$ cat config.mk
export PLATFORM = asap7
export DESIGN_NAME = dark_mode_filter
export DESIGN_NICKNAME = d
export VERILOG_FILES = /design/src/rtl/video_pkg.sv /design/src/rtl/luma_calc.sv /design/src/rtl/dark_mode_filter.sv
export SDC_FILE = /design/constraint.sdc
export NUM_CORES = 1
export LEC_CHECK = 0
export BUFFER_PORTS_ARGS = -buffer_cell BUFx2_ASAP7_75t_R
export CELL_PAD_IN_SITES_DETAIL_PLACEMENT = 1
export CELL_PAD_IN_SITES_GLOBAL_PLACEMENT = 2
export CORE_MARGIN = 1.2
export CORE_UTILIZATION = 45
export CORNER = TC
export CTS_CLUSTER_DIAMETER = 30
export DETAILED_ROUTE_END_ITERATION = 10
export PLACE_DENSITY = 0.89
export REMOVE_ABC_BUFFERS = 1
export SETUP_SLACK_MARGIN = 30.0
export SKIP_CTS_REPAIR_TIMING = 1
export SYNTH_ARGS = -nofsm -noshare
export SYNTH_HDL_FRONTEND = slang
export SYNTH_HIERARCHICAL = 1
export SYNTH_MINIMUM_KEEP_SIZE = 0
export SYNTH_SLANG_ARGS = --single-unit
$ cat constraint.sdc
# times in ps, capacitances in fF
create_clock -name clk_i -period 2990 [get_ports clk_i]
set_input_delay 299 -clock clk_i [delete_from_list [all_inputs] [get_ports clk_i]]
set_output_delay 299 -clock clk_i [all_outputs]
set_load 5 [all_outputs]
$ cat src/rtl/video_pkg.sv
// Shared video definitions: pixel layout, luma weights and
// default dark-mode thresholds.
package video_pkg;

    localparam int PIX_W      = 24;
    localparam int R_LSB      = 16;
    localparam int G_LSB      = 8;
    localparam int B_LSB      = 0;

    // Y = (2R + 5G + B) >> 3, held in an 11-bit intermediate
    localparam int COEF_R     = 2;
    localparam int COEF_G     = 5;
    localparam int COEF_B     = 1;
    localparam int LUMA_SHIFT = 3;
    localparam int LUMA_ACC_W = 11;

    localparam logic [7:0] TH_HI_DEF = 8'd160;
    localparam logic [7:0] TH_LO_DEF = 8'd96;

    typedef struct packed {
        logic             hs;
        logic             vs;
        logic             de;
        logic [PIX_W-1:0] data;
    } vid_t;

endpackage

$ cat src/rtl/luma_calc.sv
// Combinational RGB888 to 8-bit luma approximation.
// Maximum input (all 0xFF) yields exactly 255.
module luma_calc
    import video_pkg::*;
(
    input  logic [PIX_W-1:0] rgb,
    output logic [7:0]       y
);

    logic [LUMA_ACC_W-1:0] r;
    logic [LUMA_ACC_W-1:0] g;
    logic [LUMA_ACC_W-1:0] b;
    logic [LUMA_ACC_W-1:0] acc;

    assign r = LUMA_ACC_W'(rgb[R_LSB +: 8]);
    assign g = LUMA_ACC_W'(rgb[G_LSB +: 8]);
    assign b = LUMA_ACC_W'(rgb[B_LSB +: 8]);

    assign acc = LUMA_ACC_W'(COEF_R) * r
               + LUMA_ACC_W'(COEF_G) * g
               + LUMA_ACC_W'(COEF_B) * b;

    assign y = acc[LUMA_SHIFT +: 8];

endmodule

$ cat src/rtl/dark_mode_filter.sv
// Two-stage pass-through that inverts active pixels when the
// previous frame's mean luma was bright, with hysteresis.
module dark_mode_filter
    import video_pkg::*;
#(
    parameter logic [7:0] TH_HI     = TH_HI_DEF,
    parameter logic [7:0] TH_LO     = TH_LO_DEF,
    parameter logic       VS_ACTIVE = 1'b1,
    parameter int         CNT_W     = 22,
    parameter int         SUM_W     = 30
) (
    input  logic             clk_i,
    input  logic             rst_ni,
    input  logic             enable_i,
    input  logic             vin_hs_i,
    input  logic             vin_vs_i,
    input  logic             vin_de_i,
    input  logic [PIX_W-1:0] vin_data_i,
    output logic             vout_hs_o,
    output logic             vout_vs_o,
    output logic             vout_de_o,
    output logic [PIX_W-1:0] vout_data_o,
    output logic             invert_o,
    output logic [CNT_W-1:0] frame_pixels_o
);

    localparam int PRD_W = CNT_W + 8;
    localparam int CMP_W = (SUM_W > PRD_W) ? SUM_W : PRD_W;

    vid_t             s1;
    vid_t             s2;
    logic             vs_hist;
    logic [7:0]       y;
    logic             boundary;

    logic [SUM_W-1:0] sum;
    logic [SUM_W-1:0] sum_next;
    logic [SUM_W:0]   sum_add;
    logic [CNT_W-1:0] cnt;
    logic [CNT_W-1:0] cnt_next;
    logic [SUM_W-1:0] snap_sum;
    logic [CNT_W-1:0] snap_cnt;
    logic [CNT_W-1:0] frame_pixels;

    logic             en_q;
    logic             dec_pend;
    logic             cmp_pend;
    logic             hi_q;
    logic             lo_q;
    logic             zero_q;
    logic             inv;
    logic [PRD_W-1:0] prod_hi;
    logic [PRD_W-1:0] prod_lo;

    luma_calc u_luma (
        .rgb (s1.data),
        .y   (y)
    );

    // Stage 1: register the raw input
    always_ff @(posedge clk_i or negedge rst_ni) begin
        if (!rst_ni) begin
            s1      <= '0;
            vs_hist <= ~VS_ACTIVE;
        end else begin
            s1.hs   <= vin_hs_i;
            s1.vs   <= vin_vs_i;
            s1.de   <= vin_de_i;
            s1.data <= vin_data_i;
            vs_hist <= s1.vs;
        end
    end

    // Stage 2: blanking data is never inverted
    always_ff @(posedge clk_i or negedge rst_ni) begin
        if (!rst_ni) begin
            s2 <= '0;
        end else begin
            s2.hs   <= s1.hs;
            s2.vs   <= s1.vs;
            s2.de   <= s1.de;
            s2.data <= (inv && s1.de) ? ~s1.data : s1.data;
        end
    end

    assign boundary = (s1.vs == VS_ACTIVE) &&
                      (vs_hist != VS_ACTIVE);

    assign sum_add = {1'b0, sum} + (SUM_W+1)'(y);

    always_comb begin
        sum_next = sum_add[SUM_W-1:0];
        cnt_next = cnt + 1'b1;
        if (sum_add[SUM_W]) begin
            sum_next = '1;
        end
        if (&cnt) begin
            cnt_next = cnt;
        end
    end

    // A pixel on the boundary cycle opens the new frame
    always_ff @(posedge clk_i or negedge rst_ni) begin
        if (!rst_ni) begin
            sum          <= '0;
            cnt          <= '0;
            snap_sum     <= '0;
            snap_cnt     <= '0;
            frame_pixels <= '0;
            en_q         <= 1'b0;
            dec_pend     <= 1'b0;
        end else begin
            dec_pend <= boundary;
            if (boundary) begin
                snap_sum     <= sum;
                snap_cnt     <= cnt;
                frame_pixels <= cnt;
                en_q         <= enable_i;
                sum          <= s1.de ? SUM_W'(y) : '0;
                cnt          <= s1.de ? CNT_W'(1) : '0;
            end else if (s1.de) begin
                sum <= sum_next;
                cnt <= cnt_next;
            end
        end
    end

    assign prod_hi = PRD_W'(snap_cnt) * PRD_W'(TH_HI);
    assign prod_lo = PRD_W'(snap_cnt) * PRD_W'(TH_LO);

    always_ff @(posedge clk_i or negedge rst_ni) begin
        if (!rst_ni) begin
            cmp_pend <= 1'b0;
            hi_q     <= 1'b0;
            lo_q     <= 1'b0;
            zero_q   <= 1'b0;
        end else begin
            cmp_pend <= dec_pend;
            if (dec_pend) begin
                hi_q   <= CMP_W'(snap_sum) > CMP_W'(prod_hi);
                lo_q   <= CMP_W'(snap_sum) < CMP_W'(prod_lo);
                zero_q <= (snap_cnt == '0);
            end
        end
    end

    // Decision lands two cycles after the boundary
    always_ff @(posedge clk_i or negedge rst_ni) begin
        if (!rst_ni) begin
            inv <= 1'b0;
        end else if (cmp_pend) begin
            if (!en_q) begin
                inv <= 1'b0;
            end else if (!zero_q) begin
                if (!inv && hi_q) begin
                    inv <= 1'b1;
                end else if (inv && lo_q) begin
                    inv <= 1'b0;
                end
            end
        end
    end

    assign vout_hs_o      = s2.hs;
    assign vout_vs_o      = s2.vs;
    assign vout_de_o      = s2.de;
    assign vout_data_o    = s2.data;
    assign invert_o       = inv;
    assign frame_pixels_o = frame_pixels;

endmodule
; Yosys cells after proc, flatten, opt, wreduce, memory -nomap -nowiden
; Cells that the tools add are included.
[op_classes]
reduce_logical = 10
addsub = 4
n_mul = 3
eq_ne = 3
magnitude_cmp = 2
n_mux = 13
bitwise = 2
[ops]
columns = cell, n
row1 = $mux W30, 3
row2 = $mux W22, 3
row3 = $add A30 B8 Y31, 1
row4 = $gt A30 B30 Y1, 1
row5 = $lt A30 B29 Y1, 1
row6 = $mul A22 B3 Y25 const B, 1
row7 = $mul A22 B2 Y24 const B, 1
row8 = $mux W24, 1
row9 = $not A24 Y24, 1
row10 = $add A22 B1 Y22 const B, 1
row11 = $logic_not A22 Y1, 1
row12 = $reduce_and A22 Y1, 1
row13 = $add A11 B8 Y11, 1
row14 = $add A9 B11 Y11, 1
row15 = $mul A3 B8 Y11 const A, 1
row16 = $mux W8, 1
row17 = $mux W1, 5
row18 = $logic_and A1 B1 Y1, 4
row19 = $ne A2 B2 Y1 const B, 2
row20 = $ne A3 B1 Y1 const B, 1
row21 = $reduce_and A3 Y1, 1
row22 = $reduce_and A2 Y1, 1
row23 = $reduce_bool A2 Y1, 1
row24 = $logic_not A1 Y1, 1
row25 = $not A1 Y1, 1
[word_totals]
out_inout_bits = 50
ff_bits = 165
in_bits = 30
elab_cells = 56

; Depth between registers and ports, before layout
; Gate-level depths: netlist of the first run.
[depth]
depth_word = 7
ltp_mapped = 29

; Cells and area by module
; Netlist of the first run, hierarchy kept.
[by_module_without_submodules]
columns = module, instances, cells_each, seq_area_each_um2, area_each_um2
row1 = dark_mode_filter, 1, 1263, 62.548, 174.129
row2 = luma_calc, 1, 97, 0.000, 11.883

; Worst setup path after synthesis of the first run
; Ideal clock, no wire load.
[synth_timing]
path_type = reg2reg
startpoint = register s1[11] in the netlist's numbering
endpoint = register sum[27]
arrival_ps = 990.5
path_stages_with_launch = 29
setup_time_ps = 20.8
setup_slack_ps = 1978.6
period_less_slack_ps = 1011.4
cell_sequence = DFFASRHQNx1 -> INVx1 -> XOR2x2 -> FAx1 -> FAx1 -> INVx1 -> FAx1 -> INVx2 -> FAx1 -> XNOR2x2 -> XNOR2x2 -> MAJx2 -> INVx1 -> MAJx2 -> MAJx2 -> MAJx2 -> MAJx2 -> FAx1 -> NAND2x1 -> OR2x2 -> OR4x1 -> OR4x1 -> OR5x1 -> OR3x1 -> OR3x1 -> OR4x1 -> AO21x1 -> NAND2x1 -> AND3x1
[synth_between]
elab_chain_cells = 7
[synth_rtl]
columns = item, line_no
row1 = from (decl), dark_mode_filter.sv:30  ; vid_t s1;
row2 = $mul A3 B8 Y11, luma_calc.sv:20  ; + LUMA_ACC_W'(COEF_G) * g
row3 = $add A9 B11 Y11, luma_calc.sv:20
row4 = $add A11 B8 Y11, luma_calc.sv:21  ; + LUMA_ACC_W'(COEF_B) * b;
row5 = named net y[2], dark_mode_filter.sv:33  ; logic [7:0] y;
row6 = $add A30 B8 Y31, dark_mode_filter.sv:89  ; assign sum_add = {1'b0, sum} + (SUM_W+1)'(y);
row7 = $mux W30, dark_mode_filter.sv:94  ; if (sum_add[SUM_W]) begin
row8 = $mux W30, dark_mode_filter.sv:121  ; end else if (s1.de) begin
row9 = $mux W30, dark_mode_filter.sv:114  ; if (boundary) begin
row10 = to (signal assigned), dark_mode_filter.sv:119  ; sum <= s1.de ? SUM_W'(y) : '0;
row11 = to (signal assigned), dark_mode_filter.sv:122  ; sum <= sum_next;
row12 = to (decl), dark_mode_filter.sv:36  ; logic [SUM_W-1:0] sum;
; The timed path passes the listed nets, and every way through them passes these cells. The select of a mux whose other input is x is not followed.
; A chain may end at the register's enable or synchronous reset.

; Worst setup path in the final report of the first run
[layout_timing]
startpoint = register s1[13] in the netlist's numbering
endpoint = register sum[27]
; Same word-level chain as after synthesis.

==> results.json, run 1 <==
{
  "proportion_of_power_drawn_by_combinational_gates": 0.556,
  "worstMarginPinSlew_ps": 256,
  "timing.max_cap.violations": 0,
  "slew_viol_final": 0,
  "route.layer.m2.wl_um": 1560,
  "global_route_wire_length_before_repair_um": 6200,
  "yosysWarnings": 33,
  "async_flop_share": 1.00,
  "cts_inserted_buffers": 17,
  "layout_setup_ws_ps": 1911,
  "route.final.wire_length_um": 3910,
  "buffers_from_clock_root_to_sink_at_most": 2,
  "dpl.hpwl_um": 2930,
  "grt_overflow": 0,
  "num_vias": 12800,
  "seq_power_share": 0.263,
  "slew_headroom": 0.200,
  "p_int_uw": 183,
  "clock_h_tree_levels": 4,
  "cts_num_sinks": 165,
  "crit_path_end_kind": "flip-flop",
  "root_buffer_selected_by_cts": "BUFx4_ASAP7_75t_R",
  "dr.pass1.iters": 4,
  "synth_sequential_area_ratio": 0.336,
  "gp_congestion": 0.582,
  "drt-vias-per-instance": 7.48,
  "leakagePower_uw": 0.134,
  "finalCritPeriodShare": 0.361,
  "worst_hold_path_type": "reg2reg",
  "internal_reg_to_reg_setup_slack_ps": 1911,
  "groute.usage.overall": 0.0922,
  "p_per_area_nw_per_um2": 1510,
  "mappedNetlistArea_sq_um": 186,
  "cell_types_occupying_the_most_area_after_synthesis": "DFFASRHQNx1_ASAP7_75t_R, XNOR2x2_ASAP7_75t_R, NAND2x1_ASAP7_75t_R, OA21x2_ASAP7_75t_R, AND3x1_ASAP7_75t_R",
  "route.detailed.drc": 0,
  "flops_latches_synth": 165,
  "clock_latency_on_the_worst_skew_pair_ps": 88,
  "area.growth.synth_to_final_pct": 8.91,
  "clk_transition_reported_paths_ps": 17,
  "first_iter_violations": 390,
  "synthesis.area_per_instance_sq_um": 0.137,
  "arrival_ps": 1144,
  "finalHoldViolCount": 0,
  "die-area_sq_um": 517,
  "topRoutingLayerUsed": "M5",
  "yosysUniqueCellTypes": 48,
  "synth_flop_cell": "DFFASRHQNx1_ASAP7_75t_R",
  "unrepaired_setup_endpoints_after_global_routing": "false",
  "peakVddDrop_uv": 527,
  "synth_largest_area_cell": "DFFASRHQNx1_ASAP7_75t_R",
  "floorplan.die.width_um": 22.7,
  "num-nets-final": 1599,
  "die_height_um": 22.7,
  "first_global_vias": 12300,
  "timing.critical_path.required_ps": 3056,
  "final.min_clock_period_ps": 1079,
  "syn-instance-count": 1360,
  "routedWlPerCell_um": 2.29,
  "power_switching_uw": 123,
  "antenna_cells": 0,
  "run_status": "completed",
  "max_freq_ghz": 0.927,
  "setup-tns-final_ps": 0,
  "layout-drive-gt1-share": 0.344,
  "m4_wl_um": 248,
  "worstSetupPathType": "reg2reg",
  "synthMostInstantiatedCell": "DFFASRHQNx1_ASAP7_75t_R",
  "portBuffers": 79,
  "post-synth-top-area-fraction": 0.336,
  "post-place-ws_ps": 1918,
  "cts_tree": "built",
  "floorplan.core_area_sq_um": 405,
  "num_io_pins": 80,
  "grt_max_degree": 90,
  "startpoint_type": "flip-flop",
  "setup_viol": 0,
  "antenna_left": 0,
  "share_clk_of_total_power": 0.181,
  "placement_rows": 74,
  "power_switching_share": 0.401,
  "worst_path_maximum_fanout": 6,
  "route.m3.wl_um": 2050,
  "hold-worst-slack_ps": 46.4,
  "skew_ps": 5.85,
  "initial_utilization": 0.460,
  "synth_top_cells_by_count": "DFFASRHQNx1_ASAP7_75t_R, INVx1_ASAP7_75t_R, XNOR2x2_ASAP7_75t_R"
}
==> power groups by stage <==
stage,clock network [uW],logic (uW),registers (uW)
final,55.3,170,80.5
after global routing,58.3,178,81.5
after CTS,56.2,171,80.6
after detailed placement,0,170,81.6
after global placement,0,168,81.5
after floorplan,0,149,78.9
==> layout by cell type (no fill, tap or decap), drive strengths merged, types with 11 or more instances in the layout <==
cell	Yosys	routed
DFFASRHQN	165	165
TIEHI	1	165
INV	145	151
XNOR2	115	115
BUF	77	109
NAND2	101	101
AND3	79	79
OA21	74	74
OR3	73	73
AO21	72	72
AND2	56	56
OR2	42	42
OA211	41	41
AOI21	39	39
XOR2	39	39
MAJ	34	34
NOR2	34	34
OAI21	31	31
OR4	26	26
FA	19	19
AO32	11	11
==> critical path, cell delays in order, from the launching register on <==
cell                     delay (ps)
DFFASRHQNx1_ASAP7_75t_R          64
INVx1_ASAP7_75t_R                30
XNOR2x2_ASAP7_75t_R              44
FAx1_ASAP7_75t_R                 99
INVx1_ASAP7_75t_R                21
FAx1_ASAP7_75t_R                117
XNOR2x2_ASAP7_75t_R              60
XNOR2x2_ASAP7_75t_R              37
INVx1_ASAP7_75t_R                20
MAJx2_ASAP7_75t_R                40
MAJx2_ASAP7_75t_R                31
MAJx2_ASAP7_75t_R                30
FAx1_ASAP7_75t_R                 29
NAND2x1_ASAP7_75t_R              22
OR2x2_ASAP7_75t_R                32
OR4x1_ASAP7_75t_R                50
OR4x1_ASAP7_75t_R                59
OR5x1_ASAP7_75t_R                60
OR3x1_ASAP7_75t_R                45
OR3x1_ASAP7_75t_R                44
OR4x1_ASAP7_75t_R                52
AO21x1_ASAP7_75t_R               27
NAND2x1_ASAP7_75t_R              12
AND3x1_ASAP7_75t_R               27
==> cell families after synthesis <==
logic type	share of synthesized area
AOI/OAI and AO/OA	0.207
xor gates and xnor gates	0.134
adders and majority gates	0.0448
buffers and inverters	0.0682
DFF	0.336
other	0.000235
and+or+nand+nor	0.209
==> layer usage <==
metal / track usage / vias up
M1: - / 4808
M2: 0.217 / 7432
M3: 0.196 / 504
M4: 0.0160 / 55
M5: 0.0187 / 0
M6: 0 / 0
M7: 0 / -
==> registers in the layout (all words and copies together), names as in the netlist, 22 cells and up <==
register        count
vout_data_o        24
s1                 27
sum                30
frame_pixels_o     22
snap_sum           30
cnt                22
==> metrics by stage <==
stage | instances | instance area, sq um | utilization | total power (uW)
CTS | 1710 | 203 | 0.501 | 307
global route | 1710 | 203 | 0.501 | 318
detailed placement | 1679 | 198 | 0.489 | 252
global placement | 1679 | 198 | 0.489 | 250
finish | 1710 | 203 | 0.501 | 306
floorplan | 1447 | 187 | - | 228
==> layout make-up <==
| cell class | instances | area, sq um |
|---|---|---|
| tie cells | 165 | 7.22 |
| well taps | 148 | 4.32 |
| clock inverters | 6 | 0.510 |
| fillers | 2739 | 202 |
| repair buffers | 84 | 6.28 |
| inverters | 145 | 6.56 |
| clock buffers | 25 | 4.42 |
| flip-flops and latches | 165 | 62.5 |
| multi-input cells | 972 | 111 |
==> worst paths after layout <==
kind | start | cells after the start | endpoint
setup / recovery | s1[13] | 23 | sum[27]
hold / removal | s1[26] | 1 | vout_hs_o
setup reg to reg | s1[13] | 23 | sum[27]
hold reg to reg | s1[26] | 1 | vout_hs_o
max in group asynchronous | rst_ni | 2 | snap_sum[14]
min in group asynchronous | rst_ni | 1 | frame_pixels_o[4]
No activity file was read; power rests on OpenSTA's default activity.
==> inputs of run 2 (changes only) <==
--- a/config.mk
+++ b/config.mk
@@ -9,11 +9,11 @@
 export CELL_PAD_IN_SITES_DETAIL_PLACEMENT = 1
 export CELL_PAD_IN_SITES_GLOBAL_PLACEMENT = 2
 export CORE_MARGIN = 1.2
-export CORE_UTILIZATION = 45
+export CORE_UTILIZATION = 42
 export CORNER = TC
 export CTS_CLUSTER_DIAMETER = 30
 export DETAILED_ROUTE_END_ITERATION = 10
-export PLACE_DENSITY = 0.89
+export PLACE_DENSITY = 0.84
 export REMOVE_ABC_BUFFERS = 1
 export SETUP_SLACK_MARGIN = 30.0
 export SKIP_CTS_REPAIR_TIMING = 1
==> constraint.sdc (replaced) <==
# times in ps, capacitances in fF
create_clock -name clk_i -period 1000 [get_ports clk_i]
set_input_delay 100 -clock clk_i [delete_from_list [all_inputs] [get_ports clk_i]]
set_output_delay 100 -clock clk_i [all_outputs]
set_load 5 [all_outputs]
==> results.json, run 2 (synthesis gave the netlist of run 1 again) <==
{
  "run_status": "completed",
  "floorplan.core_area_sq_um": 436,
  "cts_num_sinks": 165,
  "proportion_of_power_drawn_by_combinational_gates": 0.562,
  "dr.pass1.iters": 4,
  "clk_transition_reported_paths_ps": 18,
  "holdPathEnd": "s1[1]",
  "gp_congestion": 0.589,
  "layout-drive-gt1-share": 0.358,
  "cts_inserted_buffers": 17,
  "leakagePower_uw": 0.139,
  "finalCritPeriodShare": 0.981,
  "finalHoldViolCount": 0,
  "final.min_clock_period_ps": 981,
  "post-place-ws_ps": -30.1,
  "p_int_uw": 562,
  "num-nets-final": 1629,
  "internal_reg_to_reg_setup_slack_ps": 19,
  "root_buffer_selected_by_cts": "BUFx4_ASAP7_75t_R",
  "num_vias": 13000,
  "area.growth.synth_to_final_pct": 10.6,
  "num_io_pins": 80,
  "first_iter_violations": 353,
  "layout_setup_ws_ps": 19.1,
  "drt-vias-per-instance": 7.41,
  "grt_max_degree": 97,
  "critical_path.most_common_cell": "MAJx2_ASAP7_75t_R",
  "route.detailed.drc": 0,
  "first_global_vias": 12300,
  "antenna_left": 0,
  "finalInstanceArea_sq_um": 206,
  "portBuffers": 79,
  "timing.critical_path.required_ps": 1066,
  "clock_latency_on_the_worst_skew_pair_ps": 89,
  "postPlaceCellArea_sq_um": 199,
  "seq_power_share": 0.256,
  "initial_utilization": 0.427,
  "max_freq_ghz": 1.02,
  "timing.max_cap.violations": 0,
  "worstHoldPathCells": 1,
  "final_cells": 1747,
  "worstSetupPathType": "reg2reg",
  "r2r_end": "sum[27]",
  "placement_rows": 77,
  "antenna_cells": 0,
  "final_util": 0.472,
  "crit_path_max_incr_delay_ps": 62,
  "arrival_ps": 1047,
  "global_route_wire_length_before_repair_um": 6340,
  "startpoint_type": "flip-flop",
  "place_inst": 1700,
  "mostFrequentLayoutCells": "DFFASRHQNx1_ASAP7_75t_R, TIEHIx1_ASAP7_75t_R, INVx1_ASAP7_75t_R, XNOR2x2_ASAP7_75t_R, NAND2x1_ASAP7_75t_R",
  "power_switching_uw": 374,
  "skew_ps": 8.16,
  "dpl.hpwl_um": 2960,
  "cts_tree": "built",
  "grt_overflow": 0,
  "p_per_area_nw_per_um2": 4550,
  "peakVddDrop_uv": 1390,
  "timing.hold.worst.start": "vin_data_i[1]",
  "floorplan.die.width_um": 23.4,
  "crit_path_end_kind": "flip-flop",
  "worst_path_maximum_fanout": 6,
  "die_height_um": 23.4,
  "critPathSlowestCell": "DFFASRHQNx1_ASAP7_75t_R",
  "unrepaired_setup_endpoints_after_global_routing": "true",
  "worstMarginPinSlew_ps": 307,
  "route.final.wire_length_um": 4010,
  "slew_viol_final": 0,
  "clock_h_tree_levels": 4,
  "buffers_from_clock_root_to_sink_at_most": 2,
  "worst_hold_path_type": "in2reg",
  "power_switching_share": 0.399,
  "leading_registers_by_flop_count": "snap_sum (30), sum (30), s1 (27)",
  "slew_headroom": 0.0403,
  "hold-worst-slack_ps": 10.7,
  "reg2regPathDepth": 28,
  "regToRegStartpoint": "s1[9]",
  "setup_viol": 0,
  "die-area_sq_um": 550,
  "groute.usage.overall": 0.0870,
  "routedWlPerCell_um": 2.29,
  "share_clk_of_total_power": 0.182
}
[run 2: cell type report]
class / count / area, sq um
flip-flops and latches: 165 / 62.5
multi-input cells: 972 / 111
inverters: 145 / 6.59
tie cells: 165 / 7.22
clock inverters: 9 / 0.787
fillers: 2810 / 230
well taps: 154 / 4.49
clock buffers: 23 / 4.40
repair buffers: 114 / 8.97
[run 2: per-layer routing]
| metal | wire length (um) | part of all wire | GRT usage |
|---|---|---|---|
| M4 | 215 | 0.054 | 0.0172 |
| M5 | 61 | 0.015 | 0.0163 |
| M7 | 0 | 0 | 0 |
| M2 | 1610 | 0.40 | 0.199 |
| M3 | 2120 | 0.53 | 0.189 |
| M6 | 0 | 0 | 0 |
[run 2: power by group through the flow]
| stage | Combinational, uW | Sequential, uW | Clock (uW) |
|---|---|---|---|
| 2_1_floorplan | 447 | 236 | 0 |
| 3_3_place_gp | 510 | 243 | 0 |
| 3_5_place_dp | 515 | 243 | 0 |
| 4_1_cts | 517 | 240 | 174 |
| 5_1_grt | 550 | 243 | 180 |
| 6_report | 526 | 239 | 171 |
[run 2: how the worst max path moves through the flow]
stage / from / endpoint / slack [ps] / cells past startpoint
after floorplan: s1[15] / sum[27] / -21 / 23
after global placement: s1[10] / sum[27] / -12 / 26
after detailed placement: s1[10] / sum[27] / -30 / 26
after CTS: s1[10] / sum[27] / -33 / 26
after global routing: s1[9] / sum[27] / -12 / 28
final: s1[9] / sum[27] / 19 / 28
[run 2: metrics by stage]
step	setup TNS [ps]	power (uW)
after global routing	-20.0	973
after detailed placement	-60.0	758
after CTS	-92.2	930
final	0	936
after global placement	-14.0	752
after floorplan	-39.8	682
[run 2: worst max-delay path, delay by kind of cell (launching register included)]
kind / cells / cell delay [ps]
AOI/OAI and AO/OA: 1 / 28
adders and majority gates: 11 / 393
xor gates and xnor gates: 1 / 38
DFF: 1 / 62
buffers and inverters: 5 / 90
and+or+nand+nor: 10 / 344
==> inputs of run 3 (changes only) <==
--- a/config.mk
+++ b/config.mk
@@ -9,11 +9,11 @@
 export CELL_PAD_IN_SITES_DETAIL_PLACEMENT = 1
 export CELL_PAD_IN_SITES_GLOBAL_PLACEMENT = 2
 export CORE_MARGIN = 1.2
-export CORE_UTILIZATION = 42
+export CORE_UTILIZATION = 40
 export CORNER = TC
 export CTS_CLUSTER_DIAMETER = 30
 export DETAILED_ROUTE_END_ITERATION = 10
-export PLACE_DENSITY = 0.84
+export PLACE_DENSITY = 0.81
 export REMOVE_ABC_BUFFERS = 1
 export SETUP_SLACK_MARGIN = 30.0
 export SKIP_CTS_REPAIR_TIMING = 1
==> results.json, run 3 (synthesis gave the netlist of run 1 again) <==
{
  "route.m3.wl_um": 2110,
  "portBuffers": 79,
  "arrival_ps": 1040,
  "critPathSlowestCell": "DFFASRHQNx1_ASAP7_75t_R",
  "unrepaired_setup_endpoints_after_global_routing": "true",
  "global_route_wire_length_before_repair_um": 6400,
  "setup_viol": 0,
  "setup-tns-final_ps": 0,
  "die-area_sq_um": 574,
  "hold-worst-slack_ps": 18.2,
  "dr.pass1.iters": 4,
  "design_power_total_uw": 990,
  "crit_path_end_kind": "flip-flop",
  "die_height_um": 24.0,
  "startpoint_type": "flip-flop",
  "grt_overflow": 0,
  "cts_tree": "built",
  "clk_transition_reported_paths_ps": 15,
  "floorplan.die.width_um": 24.0,
  "gp_congestion": 0.569,
  "dpl.hpwl_um": 3000,
  "crit_path_max_incr_delay_ps": 59,
  "worstHoldPathCells": 1,
  "slew_viol_final": 0,
  "area.growth.synth_to_final_pct": 11.6,
  "finalCritPeriodShare": 0.982,
  "initial_utilization": 0.406,
  "postPlaceCellArea_sq_um": 199,
  "antenna_cells": 0,
  "leakagePower_uw": 0.141,
  "timing.max_cap.violations": 0,
  "max_freq_ghz": 1.02,
  "p_per_area_nw_per_um2": 4770,
  "finalInstanceArea_sq_um": 208,
  "slew_headroom": 0.193,
  "reg2regPathDepth": 28,
  "worstMarginPinSlew_ps": 258,
  "buffers_from_clock_root_to_sink_at_most": 2,
  "final.min_clock_period_ps": 982,
  "floorplan.core_area_sq_um": 458,
  "antenna_left": 0,
  "run_status": "completed",
  "final_util": 0.453,
  "route.final.wire_length_um": 4040,
  "cts_inserted_buffers": 17,
  "worst_hold_path_type": "in2reg",
  "skew_ps": 9.19,
  "route.layer.m2.wl_um": 1670,
  "peakVddDrop_uv": 1760,
  "placement_rows": 79,
  "worst_path_maximum_fanout": 4,
  "finalHoldViolCount": 0,
  "num_vias": 12800,
  "routedWlPerCell_um": 2.32,
  "num-nets-final": 1621,
  "first_iter_violations": 262,
  "clock_latency_on_the_worst_skew_pair_ps": 83,
  "drt-vias-per-instance": 7.37,
  "mostFrequentLayoutCells": "DFFASRHQNx1_ASAP7_75t_R, TIEHIx1_ASAP7_75t_R, INVx1_ASAP7_75t_R, XNOR2x2_ASAP7_75t_R, NAND2x1_ASAP7_75t_R",
  "first_global_vias": 12200,
  "leading_registers_by_flop_count": "snap_sum (30), sum (30), s1 (27)",
  "cts_num_sinks": 165,
  "num_io_pins": 80,
  "grt_max_degree": 112,
  "root_buffer_selected_by_cts": "BUFx8_ASAP7_75t_R",
  "worstSetupPathType": "reg2reg",
  "layout-drive-gt1-share": 0.355,
  "clock_h_tree_levels": 4,
  "route.detailed.drc": 0,
  "m4_wl_um": 206,
  "timing.critical_path.required_ps": 1058,
  "groute.usage.overall": 0.0841
}
## run 3: changes by cell type in the layout (fill, tap and decap cells not counted), moves of 3 or more
cell	previous run	this run
BUFx16f_ASAP7_75t_R	0	16
BUFx3_ASAP7_75t_R	33	25
INVx3_ASAP7_75t_R	7	4
BUFx10_ASAP7_75t_R	19	5
## run 3: routing by layer
layer  track usage  share of wire  vias up
M5          0.0144          0.013        0
M6               0              0        0
M3           0.179           0.52      436
M1               -              -     4848
M7               0              0        -
M2           0.197           0.41     7508
M4          0.0161          0.051       50
## run 3: through the flow
step	worst slack [ps]	cells
2_1_floorplan	-21.1	1447
3_3_place_gp	-17.0	1705
3_5_place_dp	-34.5	1705
4_1_cts	-38.8	1736
5_1_grt	-7.64	1742
6_report	18.4	1742
## run 3: report_power, final
group          switching, uW  internal, uW  total [uW]
Sequential              45.6           194         240
Clock                   86.1           144         230
Combinational            249           270         520
Total                    381           609         990
## run 3: area by class of cell
cell class	instances	area [sq um]
Inverter	145	6.59
Timing Repair Buffer	106	8.27
Multi-Input combinational cell	972	111
Sequential cell	165	62.5
Tie cell	165	7.22
Clock inverter	7	0.875
Tap cell	158	4.61
Fill cell	2916	251
Clock buffer	24	6.68
## run 3: worst max-delay path: cells and delay by family (launching register included)
family | cells | cell delay, ps
xor gates and xnor gates | 3 | 111
adders and majority gates | 10 | 349
buffers and inverters | 4 | 61
and+or+nand+nor | 10 | 346
DFF | 1 | 59
AOI/OAI and AO/OA | 1 | 27
## run 3: final timing paths
kind	start	endpoint	slack, ps
max	s1[11]	sum[27]	18
min	vin_data_i[7]	s1[7]	18
max reg2reg	s1[11]	sum[27]	18
min reg2reg	s1[26]	vout_hs_o	47
max in group asynchronous	rst_ni	snap_sum[3]	805
min in group asynchronous	rst_ni	s1[26]	37
